`src/rtl/oversample_dru.sv`:
```
`default_nettype none
// ============================================================================
// Module   : oversample_dru
// Purpose  : Oversampled data recovery unit. Finds the edge phase of an
//            oversampled serial line and picks the sample opposite the edge
//            (half a bit away). Data bits are emitted one window per cycle.
//            When the sampling phase wraps, one bit is dropped or one is
//            added.
// Ports    : clk           - clock
//            aresetn       - asynchronous active-low reset
//            sample_valid  - sample_window is valid this cycle
//            sample_window - SAMPLES samples, bit 0 earliest
//            data_out      - recovered bits, bit 0 earliest (lowest
//                            data_count bits meaningful)
//            data_count    - BITS-1, BITS or BITS+1 valid bits
//            data_valid    - data_out/data_count valid
//            phase         - current sampling phase
//            locked        - set by the first confirmed phase decision
//            slip_count    - saturating count of phase wraps
// Options  : define OVERSAMPLE_DRU_STATS_EN to build the slip counter;
//            otherwise slip_count is tied to zero.
// Latency  : a window accepted in cycle c appears on the outputs in cycle c+2
//            (two register stages).
// Revision : 1.0 - initial release
// ============================================================================
module oversample_dru #(
  parameter  int SAMPLES    = 8,
  parameter  int RATIO      = 4,
  parameter  int PHASE_HOLD = 4,
  localparam int BITS       = SAMPLES / RATIO,
  localparam int CW         = $clog2(BITS + 2),
  localparam int PW         = $clog2(RATIO)
) (
  input  logic               clk,
  input  logic               aresetn,
  input  logic               sample_valid,
  input  logic [SAMPLES-1:0] sample_window,
  output logic [BITS:0]      data_out,
  output logic [CW-1:0]      data_count,
  output logic               data_valid,
  output logic [PW-1:0]      phase,
  output logic               locked,
  output logic [15:0]        slip_count
);

  localparam int HW = $clog2(PHASE_HOLD + 1);
  localparam int SW = (SAMPLES > 1) ? $clog2(SAMPLES) : 1;

  localparam logic [1:0] c_MODE_NORMAL = 2'd0;
  localparam logic [1:0] c_MODE_FWD    = 2'd1;  // RATIO-1 -> 0: one bit fewer
  localparam logic [1:0] c_MODE_BWD    = 2'd2;  // 0 -> RATIO-1: one bit more

  // Phase tracking state
  logic [PW-1:0] r_phase;
  logic [PW-1:0] r_prev_phase;   // phase used by the previous accepted window
  logic [PW-1:0] r_cand;
  logic [HW-1:0] r_hold;
  logic          r_locked;
  logic          r_msb;          // MSB of the previous accepted window

  // Stage 1 registers
  logic               r_s1_valid;
  logic [SAMPLES-1:0] r_s1_win;
  logic               r_s1_prev_msb;
  logic [PW-1:0]      r_s1_phase;
  logic [1:0]         r_s1_mode;

  // Stage 2 (output) registers
  logic [BITS:0]   r_data_out;
  logic [CW-1:0]   r_data_count;
  logic            r_data_valid;

  // Edge detection
  logic [SAMPLES-1:0]             w_trans;
  logic [RATIO-1:0][BITS-1:0]     w_edge_terms;
  logic [RATIO-1:0]               w_edge;
  logic                           w_single;
  logic [PW-1:0]                  w_cand_p;
  logic [HW-1:0]                  w_hold_next;
  logic                           w_decide;
  logic [PW-1:0]                  w_new_phase;
  logic [1:0]                     w_mode;

  // Extraction
  logic [BITS:0]   w_dout;
  logic [CW-1:0]   w_dcnt;
  logic [SW-1:0]   w_idx;

  // Sample i is compared with sample i-1; sample 0 with the last window's MSB.
  assign w_trans = sample_window ^ {sample_window[SAMPLES-2:0], r_msb};

  for (genvar p = 0; p < RATIO; p++) begin : g_phase
    for (genvar k = 0; k < BITS; k++) begin : g_slot
      assign w_edge_terms[p][k] = w_trans[k*RATIO+p];
    end
    assign w_edge[p] = |w_edge_terms[p];
  end

  assign w_single = $onehot(w_edge);

  always_comb begin
    w_cand_p = '0;
    for (int p = 0; p < RATIO; p++) begin
      if (w_edge[p]) w_cand_p = PW'(p);
    end
  end

  assign w_hold_next = (w_cand_p == r_cand) ? r_hold + HW'(1) : HW'(1);
  assign w_decide    = w_single && (w_hold_next == HW'(PHASE_HOLD));
  // RATIO is a power of two, so the PW-bit add wraps modulo RATIO.
  assign w_new_phase = w_cand_p + PW'(RATIO / 2);

  // Classify the phase change between the previous window and this one.
  always_comb begin
    w_mode = c_MODE_NORMAL;
    if (r_prev_phase == PW'(RATIO - 1) && r_phase == '0)
      w_mode = c_MODE_FWD;
    else if (r_prev_phase == '0 && r_phase == PW'(RATIO - 1))
      w_mode = c_MODE_BWD;
  end

  always_ff @(posedge clk or negedge aresetn) begin
    if (!aresetn) begin
      r_phase      <= PW'(RATIO / 2);
      r_prev_phase <= PW'(RATIO / 2);
      r_cand       <= '0;
      r_hold       <= '0;
      r_locked     <= 1'b0;
      r_msb        <= 1'b0;
    end else if (sample_valid) begin
      r_msb        <= sample_window[SAMPLES-1];
      r_prev_phase <= r_phase;
      if (w_single) begin
        r_cand <= w_cand_p;
        if (w_decide) begin
          r_phase  <= w_new_phase;
          r_hold   <= '0;
          r_locked <= 1'b1;
        end else begin
          r_hold <= w_hold_next;
        end
      end
    end
  end

  always_ff @(posedge clk or negedge aresetn) begin
    if (!aresetn) begin
      r_s1_valid    <= 1'b0;
      r_s1_win      <= '0;
      r_s1_prev_msb <= 1'b0;
      r_s1_phase    <= PW'(RATIO / 2);
      r_s1_mode     <= c_MODE_NORMAL;
    end else begin
      r_s1_valid <= sample_valid;
      if (sample_valid) begin
        r_s1_win      <= sample_window;
        r_s1_prev_msb <= r_msb;
        r_s1_phase    <= r_phase;
        r_s1_mode     <= w_mode;
      end
    end
  end

  always_comb begin
    w_dout = '0;
    w_dcnt = CW'(BITS);
    w_idx  = '0;
    case (r_s1_mode)
      c_MODE_FWD: begin
        // Phase is 0 here; slot 0 was already covered by the last window.
        w_dcnt = CW'(BITS - 1);
        for (int k = 0; k < BITS - 1; k++) begin
          w_dout[k] = r_s1_win[(k+1)*RATIO];
        end
      end
      c_MODE_BWD: begin
        // Phase is RATIO-1 here; the previous window's MSB is an extra bit.
        w_dcnt    = CW'(BITS + 1);
        w_dout[0] = r_s1_prev_msb;
        for (int k = 0; k < BITS; k++) begin
          w_dout[k+1] = r_s1_win[k*RATIO+RATIO-1];
        end
      end
      default: begin
        for (int k = 0; k < BITS; k++) begin
          w_idx     = SW'(k * RATIO) + SW'(r_s1_phase);
          w_dout[k] = r_s1_win[w_idx];
        end
      end
    endcase
  end

  always_ff @(posedge clk or negedge aresetn) begin
    if (!aresetn) begin
      r_data_valid <= 1'b0;
      r_data_out   <= '0;
      r_data_count <= '0;
    end else begin
      r_data_valid <= r_s1_valid;
      if (r_s1_valid) begin
        r_data_out   <= w_dout;
        r_data_count <= w_dcnt;
      end
    end
  end

`ifdef OVERSAMPLE_DRU_STATS_EN
  logic [15:0] r_slip;

  always_ff @(posedge clk or negedge aresetn) begin
    if (!aresetn) begin
      r_slip <= '0;
    end else if (r_s1_valid && r_s1_mode != c_MODE_NORMAL && r_slip != 16'hFFFF) begin
      r_slip <= r_slip + 16'd1;
    end
  end

  assign slip_count = r_slip;
`else
  assign slip_count = 16'd0;
`endif

  assign data_out   = r_data_out;
  assign data_count = r_data_count;
  assign data_valid = r_data_valid;
  assign phase      = r_phase;
  assign locked     = r_locked;

endmodule
`default_nettype wire

```
`config.mk`:
```
export PLATFORM = ihp-sg13g2
export DESIGN_NAME = oversample_dru
export DESIGN_NICKNAME = d
export VERILOG_FILES = /design/src/rtl/oversample_dru.sv
export SDC_FILE = /design/constraint.sdc
export NUM_CORES = 1
export LEC_CHECK = 0
export BUFFER_PORTS_ARGS = -buffer_cell sg13g2_buf_2
export CAP_MARGIN = 20
export CORE_MARGIN = 22
export CORE_UTILIZATION = 40
export CTS_BUF_LIST = sg13g2_buf_16
export CTS_CLUSTER_SIZE = 4
export DETAILED_ROUTE_END_ITERATION = 6
export PLACE_DENSITY = 0.63
export SKIP_CTS_REPAIR_TIMING = 1
export SYNTH_ARGS = -nofsm -noshare
export SYNTH_HDL_FRONTEND = slang
export SYNTH_SLANG_ARGS = --single-unit
```
`constraint.sdc`:
```
create_clock -name clk -period 3 [get_ports clk]
set_input_delay 0.15 -clock clk [delete_from_list [all_inputs] [get_ports clk]]
set_output_delay 0.15 -clock clk [all_outputs]
set_load 0.02 [all_outputs]
```
==> impl_results.md, run 1 <==
* CP Data Arrival Time at 1.37 ns
* Synth area leaders: dfrbpq_1 51%, mux2_1 10%, buf_1 5.4%
* Number of global-route vias before repair at 1,118
* Min cycle time layout at 1.35 ns
* ANT nets after route at 0
* Initial DRT Pass Iterations at 4
* Area share of the largest cell type after synthesis at 50.6%
* Slew HR at 88.9%
* Sw Pwr at 251 µW
* Vias per cell at 5.80
* Xor/xnor share of the synthesized area at 5.35%
* Clock skew at 0.00196 ns
* Root buffer cell: buf_16
* Placed cells at 173
* CP required at 3.02 ns
* Sequential share of the synthesized area at 50.6%
* GR Overflow Total at 0
* Number of distinct library cells after synthesis at 25
* Synthesized instance count at 152
* Yosys Warn Count at 1
* Leakage at 228 nW
* Number of max-cap violations at 0
* Slew Limit Fails at 0
* Layout cell share with drive strength beyond 1 at 15.7%
* Yosys reg bits at 28
* Simple-gate portion of the synthesized area at 14.5%
* Status: complete, no violations
* Pwr Density at 387 nW/µm²
* Num CTS Buffers at 5
* Area growth syn-to-layout at 15.0%
* RePlAce Congestion at 0.573
* FF-to-FF End: phase[0]
* Complex-gate fraction of the synthesized area at 8.02%
* H-tree levels at 2
* RSZ-0062 raised after global routing: false
* Port buffer count at 19
* Avg Cell Area, Syn at 17.8 µm²
* Fmax at 0.739 GHz
* CP endpoint kind: register
* # clock sinks at 28
* Residual DRC count at 0
* Die width at 126 µm
* # IOs at 36
* # rows at 21
* Reg-to-reg startpoint: r_msb
* Sw Ratio at 20.8%
* Vias at 1,032
* R2R Setup Slk at 1.65 ns
* Mux share of post-synthesis cell area at 13.6%
* Synthesized area at 2710 µm²
* Core Box Area at 6520 µm²
* N_taps at 0
* Largest net degree at the start of global routing at 9
* Skew-Pair Late Insertion Delay at 0.13 ns
* Flop pwr share at 54.1%
* Drt first-iter violations at 53
* Max VDD drop at 2.75 mV
* Combinational power share at 17.6%
* First-pass GRT wire length at 6890 µm
* Initial antenna violation count at 0
* Final net count at 191
* Initial core utilization at 41.6%
* ANT cells at 0
* Worst-case reg-to-reg path depth at 6
* Final Cycle Share at 45.1%
* Hold WC Path Type: input port to asynchronous set/reset pin
* Clock buffer depth at 2
* Setup TNS at 0 ns
* Internal power at 957 µW
* Clock Pin Slew Worst Setup and Hold Paths at 0.02 ns
* Die outline height at 126 µm
* Worst slew pin tran at 0.278 ns
* GRT Overall Usage at 3.90%
* CP startpoint kind: register
* Largest family of logic cells by synthesized area: simple AND/OR/NAND/NOR gates
* Pins over their fanout limit at 0
* Fin cells at 178
* Routed WL per cell at 24.7 µm
* CTS tree: built
* Power share of the clock group at 28.3%
* Synth area leader: dfrbpq_1
* Setup violators final at 0
* Final Hold Fails at 0
* Post-DP HPWL at 3620 µm
* Critical path type: register to register
* Post-Route WL at 4400 µm
* Die ar. at 16,000 µm²
* Crit path max fanout at 8
[metal layers]
layer | track usage (%) | vias to the layer above | routed length (µm)
Metal5 | 0 | - | 0
Metal4 | 0 | 0 | 37
Metal3 | 6.62 | 12 | 2150
Metal2 | 9.29 | 456 | 2210
Metal1 | - | 564 | -
[state kept, by name, indices dropped and copies added (netlist names), 2 cells and up]
signal / count
phase: 2
r_s1_win: 7
r_s1_phase: 2
data_count: 2
r_s1_mode: 2
r_hold: 3
r_cand: 2
data_out: 3
[cells by family after synthesis]
group,count (synthesis)
AND/OR/NAND/NOR,42
buffers and inverters,30
flip-flops,28
AO/OA/AOI/OAI,23
multiplexers,18
XOR/XNOR,10
other,1
[placed cells by master (no fill, tap or decap)]
cell | Yosys | final
mux2_1 | 15 | 15
buf_16 | 0 | 5
nor4_1 | 2 | 2
tielo | 1 | 16
buf_1 | 20 | 8
o21ai_1 | 13 | 13
nand3b_1 | 5 | 5
a21oi_1 | 7 | 7
dfrbpq_1 | 28 | 28
nand2_1 | 6 | 6
buf_2 | 0 | 19
and3_1 | 2 | 2
inv_1 | 9 | 9
mux4_1 | 2 | 2
nand3_1 | 2 | 2
nor2_1 | 9 | 9
nor2b_1 | 4 | 4
xor2_1 | 9 | 9
a21oi_2 | 1 | 1
nand2b_1 | 3 | 3
nor2_2 | 2 | 2
xnor2_1 | 1 | 1
or2_1 | 3 | 3
a22oi_1 | 2 | 2
nand4_1 | 4 | 4
mux2_2 | 1 | 1
[worst max path at each step]
stage	slack [ns]	end	start	cells past startpoint
global route	1.53	phase[0]	r_msb	6
detailed placement	1.64	phase[0]	sample_window[1]	7
floorplan	1.84	phase[0]	r_msb	7
global placement	1.69	phase[0]	sample_window[0]	7
finish	1.65	phase[0]	r_msb	6
CTS	1.64	phase[0]	r_msb	6
[area by class of cell]
type,instances,area (µm²)
flip-flops and latches,28,1370
repair buffers,27,230
fillers,393,3400
tie cells,16,116
multi-input cells,93,1120
inverters,9,49.0
clock buffers,5,227
[power by group through the flow]
stage,Combinational [mW],Clock [mW],Sequential (mW)
after floorplan,0.146,0,0.658
after global placement,0.209,0,0.656
after detailed placement,0.213,0,0.660
after CTS,0.214,0.346,0.657
after global routing,0.232,0.360,0.663
final,0.212,0.342,0.654
[cell usage after synthesis, drive strengths merged]
cell type   n
nand3b      5
nor2       11
buf        21
tielo       1
a21oi       8
nand2b      3
nand3       2
nor4        2
nand2       6
o21ai      13
inv         9
and3        2
a22oi       2
nor2b       4
nand4       4
mux2       16
xor2        9
xnor2       1
or2         3
mux4        2
dfrbpq     28
[critical path, cell delays in order, from the launching register on]
cell	delay (ns)
dfrbpq_1	0.22
xor2_1	0.12
nor2_1	0.16
and3_1	0.16
a22oi_1	0.18
nand3b_1	0.23
mux2_1	0.17
[stage by stage]
stage	utilization, %	setup slack [ns]	power (mW)	area, µm²	hold WS (ns)
after global routing	47.9	1.53	1.25	3120	0.215
after detailed placement	44.4	1.64	0.873	2890	0.233
after CTS	47.9	1.64	1.22	3120	0.206
after global placement	44.4	1.69	0.865	2890	0.233
after floorplan	-	1.84	0.804	2820	0.182
final	47.9	1.65	1.21	3120	0.207
Note: power is estimated with default switching activity, not from simulation.
==> run 2, diff against run 1 <==
ABC_AREA = 1   (was default)
PLACE_DENSITY = 0.64   (was 0.63)
clock period = 1.4 ns   (was 3 ns; I/O delays follow)
==> run 2 against run 1 <==
  * Final area fell by 1.3%
  * Clock-buffer cell count did not move
  * Die area shrank 1.7%
  * Synthesized area decreased by 2.6%
  * Cell count increased by 12%
  * Largest power group unchanged
==> impl_results.md, run 2 <==
* Slew Limit Fails at 0 (unchanged)
* Avg Cell Area, Syn at 15.4 µm² (was 17.8 µm²)
* ANT cells at 0 (unchanged)
* Final net count at 213 (was 191)
* Max reg flops at 7 (unchanged)
* Initial antenna violation count at 0 (unchanged)
* Top reg by flops: r_s1_win (unchanged)
* Leakage at 229 nW (was 228 nW)
* Synthesized area at 2640 µm² (was 2710 µm²)
* Min cycle time layout at 1.20 ns (was 1.35 ns)
* Sequential share of the synthesized area at 51.9% (was 50.6%)
* Number of global-route vias before repair at 1,085 (was 1,118)
* Slowest CP cell: dfrbpq_1 (was nand3b_1)
* Top cells by instance count after synthesis: 31 x nand2_1, 28 x dfrbpq_1, 18 x buf_1, 18 x inv_1, 17 x o21ai_1 (was 28 x dfrbpq_1, 20 x buf_1, 15 x mux2_1)
* GR Overflow Total at 0 (unchanged)
* Die width at 125 µm (was 126 µm)
* CP required at 1.41 ns (was 3.02 ns)
* Area share of the largest cell type after synthesis at 51.9% (was 50.6%)
* Drt first-iter violations at 58 (was 53)
* Initial DRT Pass Iterations at 4 (unchanged)
* Skew-Pair Late Insertion Delay at 0.13 ns (about the same)
* Setup TNS at 0 ns (unchanged)
* Layout cell share with drive strength beyond 1 at 17.0% (was 15.7%)
* Num CTS Buffers at 5 (unchanged)
* Routed WL per cell at 21.5 µm (was 24.7 µm)
* RePlAce Congestion at 0.502 (was 0.573)
* Final worst slack at 0.205 ns (was 1.65 ns)
* CP endpoint kind: register (unchanged)
* RSZ-0062 raised after global routing: false (unchanged)
* Post-Route WL at 4300 µm (was 4400 µm)
* Vias per cell at 5.22 (was 5.80)
* Pwr Density at 809 nW/µm² (was 387 nW/µm²)
* Number of distinct library cells after synthesis at 22 (was 25)
* Setup violators final at 0 (unchanged)
* Port buffer count at 19 (unchanged)
* DP Area at 2850 µm² (was 2890 µm²)
* Hold WC Path Type: input port to register (was input port to asynchronous set/reset pin)
* CP startpoint kind: register (unchanged)
* Commonest cells after routing, fill and taps aside: 31 x nand2_1, 28 x dfrbpq_1, 19 x buf_2, 18 x inv_1, 17 x o21ai_1 (was 28 x dfrbpq_1, 19 x buf_2, 16 x tielo, 15 x mux2_1, 13 x o21ai_1)
* Synth area leaders: dfrbpq_1 52%, nand2_1 8.5%, o21ai_1 5.8% (was dfrbpq_1 51%, mux2_1 10%, buf_1 5.4%)
* ANT nets after route at 0 (unchanged)
* Synthesized instance count at 171 (was 152)
* Area growth syn-to-layout at 16.5% (was 15.0%)
* # rows at 21 (unchanged)
* Critical path type: register to register (unchanged)
* Synth area leader: dfrbpq_1 (unchanged)
* CTS tree: built (unchanged)
* Clock skew at 0.000895 ns (was 0.00196 ns)
* # clock sinks at 28 (unchanged)
* Number of max-cap violations at 0 (unchanged)
* Dpl ws at 0.204 ns (was 1.64 ns)
* Worst slew pin tran at 0.255 ns (was 0.278 ns)
* Yosys Warn Count at 1 (unchanged)
* First-pass GRT wire length at 6850 µm (was 6890 µm)
* Residual DRC count at 0 (unchanged)
* Design Area, Final at 3080 µm² (was 3120 µm²)
* Yosys reg bits at 28 (unchanged)
* CP Data Arrival Time at 1.21 ns (was 1.37 ns)
* GRT Overall Usage at 4.06% (was 3.90%)
* Critical-path cell list: xnor2_1 -> nand2_1 -> nor2_2 -> nand2b_2 -> nand3_1 -> buf_1 -> nor2_1 -> a21oi_1 (was xor2_1 -> nor2_1 -> and3_1 -> a22oi_1 -> nand3b_1 -> mux2_1)
* Top-count cell post-synth: nand2_1 (was dfrbpq_1)
* Final Hold Fails at 0 (unchanged)
* Die ar. at 15,700 µm² (was 16,000 µm²)
* Largest net degree at the start of global routing at 9 (unchanged)
* Initial core utilization at 41.0% (was 41.6%)
* Clock buffer depth at 2 (unchanged)
* Most common cell after layout, fill and taps aside: nand2_1 (was dfrbpq_1)
* Post-DP HPWL at 3520 µm (was 3620 µm)
* Slowest Stage Delay on Critical Path at 0.23 ns (about the same)
* Final Cycle Share at 85.4% (was 45.1%)
* Crit path max fanout at 5 (was 8)
* Max VDD drop at 16.6 mV (was 2.75 mV)
* N_taps at 0 (unchanged)
* Status: complete, no violations (unchanged)
* # IOs at 36 (unchanged)
* Vias at 1,044 (was 1,032)
* Root buffer cell: buf_16 (unchanged)
* Pins over their fanout limit at 0 (unchanged)
* Fmax at 0.837 GHz (was 0.739 GHz)
* Core Box Area at 6440 µm² (was 6520 µm²)
* H-tree levels at 2 (unchanged)
* Die outline height at 125 µm (was 126 µm)
* Slew HR at 89.8% (was 88.9%)
* Post-synth top flop: dfrbpq_1 (unchanged)
* Clock Pin Slew Worst Setup and Hold Paths at 0.02 ns (about the same)
==> run 2: changes by cell type in the layout (fill, tap and decap cells not counted), sizes merged, moves of 3 or more <==
cell and delta:
xor2 -5, or2 -3, xnor2 +8, inv +10
nand2 +29, nor2b -3, nand3b -5, nand3 +3
mux2 -11, o21ai +4, nand4 -4
==> run 2: path summary, 6_finish.rpt <==
path                             startpoint           to  slack (ns)  depth (start not counted)
min reg2reg                          locked       locked        0.28                          1
min in group asynchronous           aresetn    r_cand[1]        0.18                          1
max                                   r_msb    r_cand[0]        0.20                          8
max reg2reg                           r_msb    r_cand[0]        0.20                          8
max in group asynchronous           aresetn   data_valid        0.96                          2
min                        sample_window[3]  r_s1_win[3]        0.13                          3
==> run 2: area by class of cell <==
| class | count | area, µm² |
|---|---|---|
| Inverter | 19 | 109 |
| Clock buffer | 5 | 227 |
| Tie cell | 16 | 116 |
| Multi-Input combinational cell | 105 | 1020 |
| Fill cell | 373 | 3360 |
| Sequential cell | 28 | 1370 |
| Timing Repair Buffer | 27 | 230 |
==> run 2: critical path, delay by kind of cell, from the launching register on <==
family | cells | cell delay (ns)
AOI/OAI and AO/OA | 1 | 0.05
xor gates and xnor gates | 1 | 0.11
buffers and inverters | 1 | 0.14
DFF | 1 | 0.23
and+or+nand+nor | 5 | 0.55
==> run 2: cells by family (layout without fill, tap and decap cells) <==
| kind of cell | count (synthesis) | after routing | synth area share [%] |
|---|---|---|---|
| multiplexers | 5 | 5 | 3.50 |
| AO/OA/AOI/OAI | 29 | 29 | 10.3 |
| buffers and inverters | 37 | 51 | 9.07 |
| other | 1 | 16 | 0.275 |
| AND/OR/NAND/NOR | 58 | 58 | 17.8 |
| XOR/XNOR | 13 | 13 | 7.14 |
| flip-flops | 28 | 28 | 51.9 |
==> run 2: report_power, final <==
part	internal, mW	switching (mW)	total (mW)
registers	1.29	0.0747	1.37
logic	0.160	0.232	0.392
clock network	0.520	0.208	0.728
==> run 2: through the flow <==
step / power (mW) / instances / hold WS [ns] / utilization, %
floorplan: 1.64 / 186 / 0.102 / -
global placement: 1.76 / 195 / 0.272 / 44.3
detailed placement: 1.77 / 195 / 0.270 / 44.3
CTS: 2.51 / 200 / 0.124 / 47.8
global route: 2.60 / 200 / 0.137 / 47.8
finish: 2.49 / 200 / 0.129 / 47.8
==> run 2: metal layers <==
layer	track usage, %	vias up	wire [µm]
Metal5	0	-	0
Metal4	0	0	13
Metal3	5.85	9	1720
Metal2	11.1	437	2560
Metal1	-	598	-
==> run 3, diff against run 2 <==
clock period = 1.21 ns   (was 1.4 ns; I/O delays follow)
==> run 3 against run 2 <==
  * Sequential share of layout area about the same
  * Largest power group unchanged
  * Sequential power up 15%
  * Cell count unchanged
  * Routed wire length up 1.6%
  * Final area about the same
  * Highest routed layer unchanged
==> impl_results.md, run 3 (same netlist as run 2, synthesis figures left out) <==
* Status: complete, no violations (unchanged)
* First-pass GRT wire length at 6900 µm (was 6850 µm)
* Post-Route WL at 4370 µm (was 4300 µm)
* Clock buffer depth at 2 (unchanged)
* Number of global-route vias before repair at 1,094 (was 1,085)
* Vias at 1,061 (was 1,044)
* Area growth syn-to-layout at 16.6% (was 16.5%)
* RePlAce Congestion at 0.502 (unchanged)
* Placed cells at 195 (unchanged)
* Root buffer cell: buf_16 (unchanged)
* Initial antenna violation count at 0 (unchanged)
* Final Hold Fails at 0 (unchanged)
* Drt first-iter violations at 59 (was 58)
* # clock sinks at 28 (unchanged)
* WL Metal3 at 1800 µm (was 1720 µm)
* Flop pwr share at 54.6% (was 55.0%)
* Pins over their fanout limit at 0 (unchanged)
* Fillers at 386 (was 373)
* Sw Pwr at 610 µW (was 515 µW)
* Setup violators final at 0 (unchanged)
* Slowest CP cell: dfrbpq_1 (unchanged)
* Fin cells at 200 (unchanged)
* Critical path type: register to register (unchanged)
* Hold WC Path Type: input port to register (unchanged)
* Worst slew pin tran at 0.222 ns (was 0.255 ns)
* Power share of the clock group at 29.7% (was 29.3%)
* Internal power at 2.28 mW (was 1.97 mW)
* Max reg flops at 7 (unchanged)
* Min cycle time layout at 1.06 ns (was 1.20 ns)
* Final Cycle Share at 87.9% (was 85.4%)
* Fmax at 0.941 GHz (was 0.837 GHz)
* CP required at 1.23 ns (was 1.41 ns)
* Core Box Area at 6440 µm² (unchanged)
* N_taps at 0 (unchanged)
* Setup TNS at 0 ns (unchanged)
* Pwr Density at 940 nW/µm² (was 809 nW/µm²)
* Combinational power share at 15.7% (was 15.8%)
* Die outline height at 125 µm (unchanged)
* Initial DRT Pass Iterations at 4 (unchanged)
* ANT nets after route at 0 (unchanged)
* Sw Ratio at 21.1% (was 20.7%)
* Crit-path most repeated cell: nand2_1
* CP endpoint kind: register (unchanged)
* ANT cells at 0 (unchanged)
* Most common cell after layout, fill and taps aside: nand2_1 (unchanged)
* Port buffer count at 19 (unchanged)
* Residual DRC count at 0 (unchanged)
* Post-DP HPWL at 3480 µm (was 3520 µm)
* Leakage at 225 nW (was 229 nW)
* Final net count at 213 (unchanged)
* Layout cell share with drive strength beyond 1 at 17.5% (was 17.0%)
* CP Data Arrival Time at 1.08 ns (was 1.21 ns)
* Slew Limit Fails at 0 (unchanged)
* # IOs at 36 (unchanged)
* Metal4 WL at 43 µm (was 13 µm)
* Max VDD drop at 3.13 mV (was 16.6 mV)
* CTS tree: built (unchanged)
* Routed WL per cell at 21.8 µm (was 21.5 µm)
* Metal2 WL at 2520 µm (was 2560 µm)
* Commonest cells after routing, fill and taps aside: 31 x nand2_1, 28 x dfrbpq_1, 20 x buf_2, 18 x inv_1, 17 x o21ai_1 (was 31 x nand2_1, 28 x dfrbpq_1, 19 x buf_2, 18 x inv_1, 17 x o21ai_1)
* Num CTS Buffers at 5 (unchanged)
* Crit path max fanout at 6 (was 5)
* Initial core utilization at 41.0% (unchanged)
* CP startpoint kind: register (unchanged)
* Slowest Stage Delay on Critical Path at 0.18 ns (was 0.23 ns)
* Slew HR at 91.1% (was 89.8%)
* Skew-Pair Late Insertion Delay at 0.14 ns (was 0.13 ns)
* Die width at 125 µm (unchanged)
* Clock skew at 0.000399 ns (was 0.000895 ns)
* GR Overflow Total at 0 (unchanged)
* H-tree levels at 2 (unchanged)
* Die ar. at 15,700 µm² (unchanged)
* GRT Overall Usage at 4.07% (was 4.06%)
* Largest net degree at the start of global routing at 9 (unchanged)
* Clock Pin Slew Worst Setup and Hold Paths at 0.02 ns (about the same)
* RSZ-0062 raised after global routing: false (unchanged)
* Number of max-cap violations at 0 (unchanged)
* Critical-path cell list: xnor2_1 -> nand2_1 -> nor2_2 -> nand2b_2 -> nand3_1 -> buf_2 -> inv_4 -> nand2_2 -> nand2_1 -> nand2_1 (was xnor2_1 -> nand2_1 -> nor2_2 -> nand2b_2 -> nand3_1 -> buf_1 -> nor2_1 -> a21oi_1)
* Vias per cell at 5.31 (was 5.22)
* Top reg by flops: r_s1_win (unchanged)
* # rows at 21 (unchanged)
[run 3: changes by cell type in the layout (fill, tap and decap cells not counted)]
| cell | change |
|---|---|
| buf_1 | -1 |
| buf_2 | +1 |
[run 3: routing by layer]
layer	track usage [%]	share of wire, %	up-vias
Metal4	0	0.99	0
Metal2	11.1	58	454
Metal3	5.85	41	10
Metal5	0	0	-
Metal1	-	-	597
[run 3: per-stage QoR]
step,power (mW),setup WS [ns],hold slack [ns],instance area [µm²],util (%)
4_1_cts,2.91,0.140,0.103,3080,47.8
3_5_place_dp,2.05,0.0973,0.253,2850,44.3
2_1_floorplan,1.90,0.125,0.0927,2750,-
5_1_grt,3.01,0.0227,0.116,3080,47.8
3_3_place_gp,2.05,0.0961,0.250,2850,44.3
6_report,2.89,0.147,0.111,3080,47.8
[run 3: worst paths after layout]
path / startpoint / end / slack (ns) / cells after the start
min: sample_window[0] / r_s1_win[0] / 0.11 / 3
max reg2reg: r_msb / phase[0] / 0.15 / 10
max: r_msb / phase[0] / 0.15 / 10
min in group asynchronous: aresetn / r_hold[2] / 0.18 / 1
min reg2reg: locked / locked / 0.28 / 1
max in group asynchronous: aresetn / r_s1_win[0] / 0.74 / 2
[run 3: cell type report]
| type | instances | area [µm²] | share of cell area, % |
|---|---|---|---|
| Sequential cell | 28 | 1370 | 44.5 |
| Multi-Input combinational cell | 105 | 1020 | 33.2 |
| Timing Repair Buffer | 27 | 232 | 7.54 |
| Clock buffer | 5 | 227 | 7.37 |
| Tie cell | 16 | 116 | 3.77 |
| Inverter | 19 | 109 | 3.54 |
[run 3: power by group through the flow]
stage / clock [mW] / sequential (mW) / combinational (mW)
6_report: 0.860 / 1.58 / 0.454
2_1_floorplan: 0 / 1.61 / 0.296
5_1_grt: 0.901 / 1.60 / 0.512
4_1_cts: 0.870 / 1.58 / 0.459
3_3_place_gp: 0 / 1.59 / 0.456
3_5_place_dp: 0 / 1.59 / 0.456
[run 3: critical path: cells and delay by family, from the launching register on]
family / cells / cell delay (ns)
flops: 1 / 0.18
xor+xnor: 1 / 0.09
buf+inv: 2 / 0.18
simple gates: 7 / 0.49
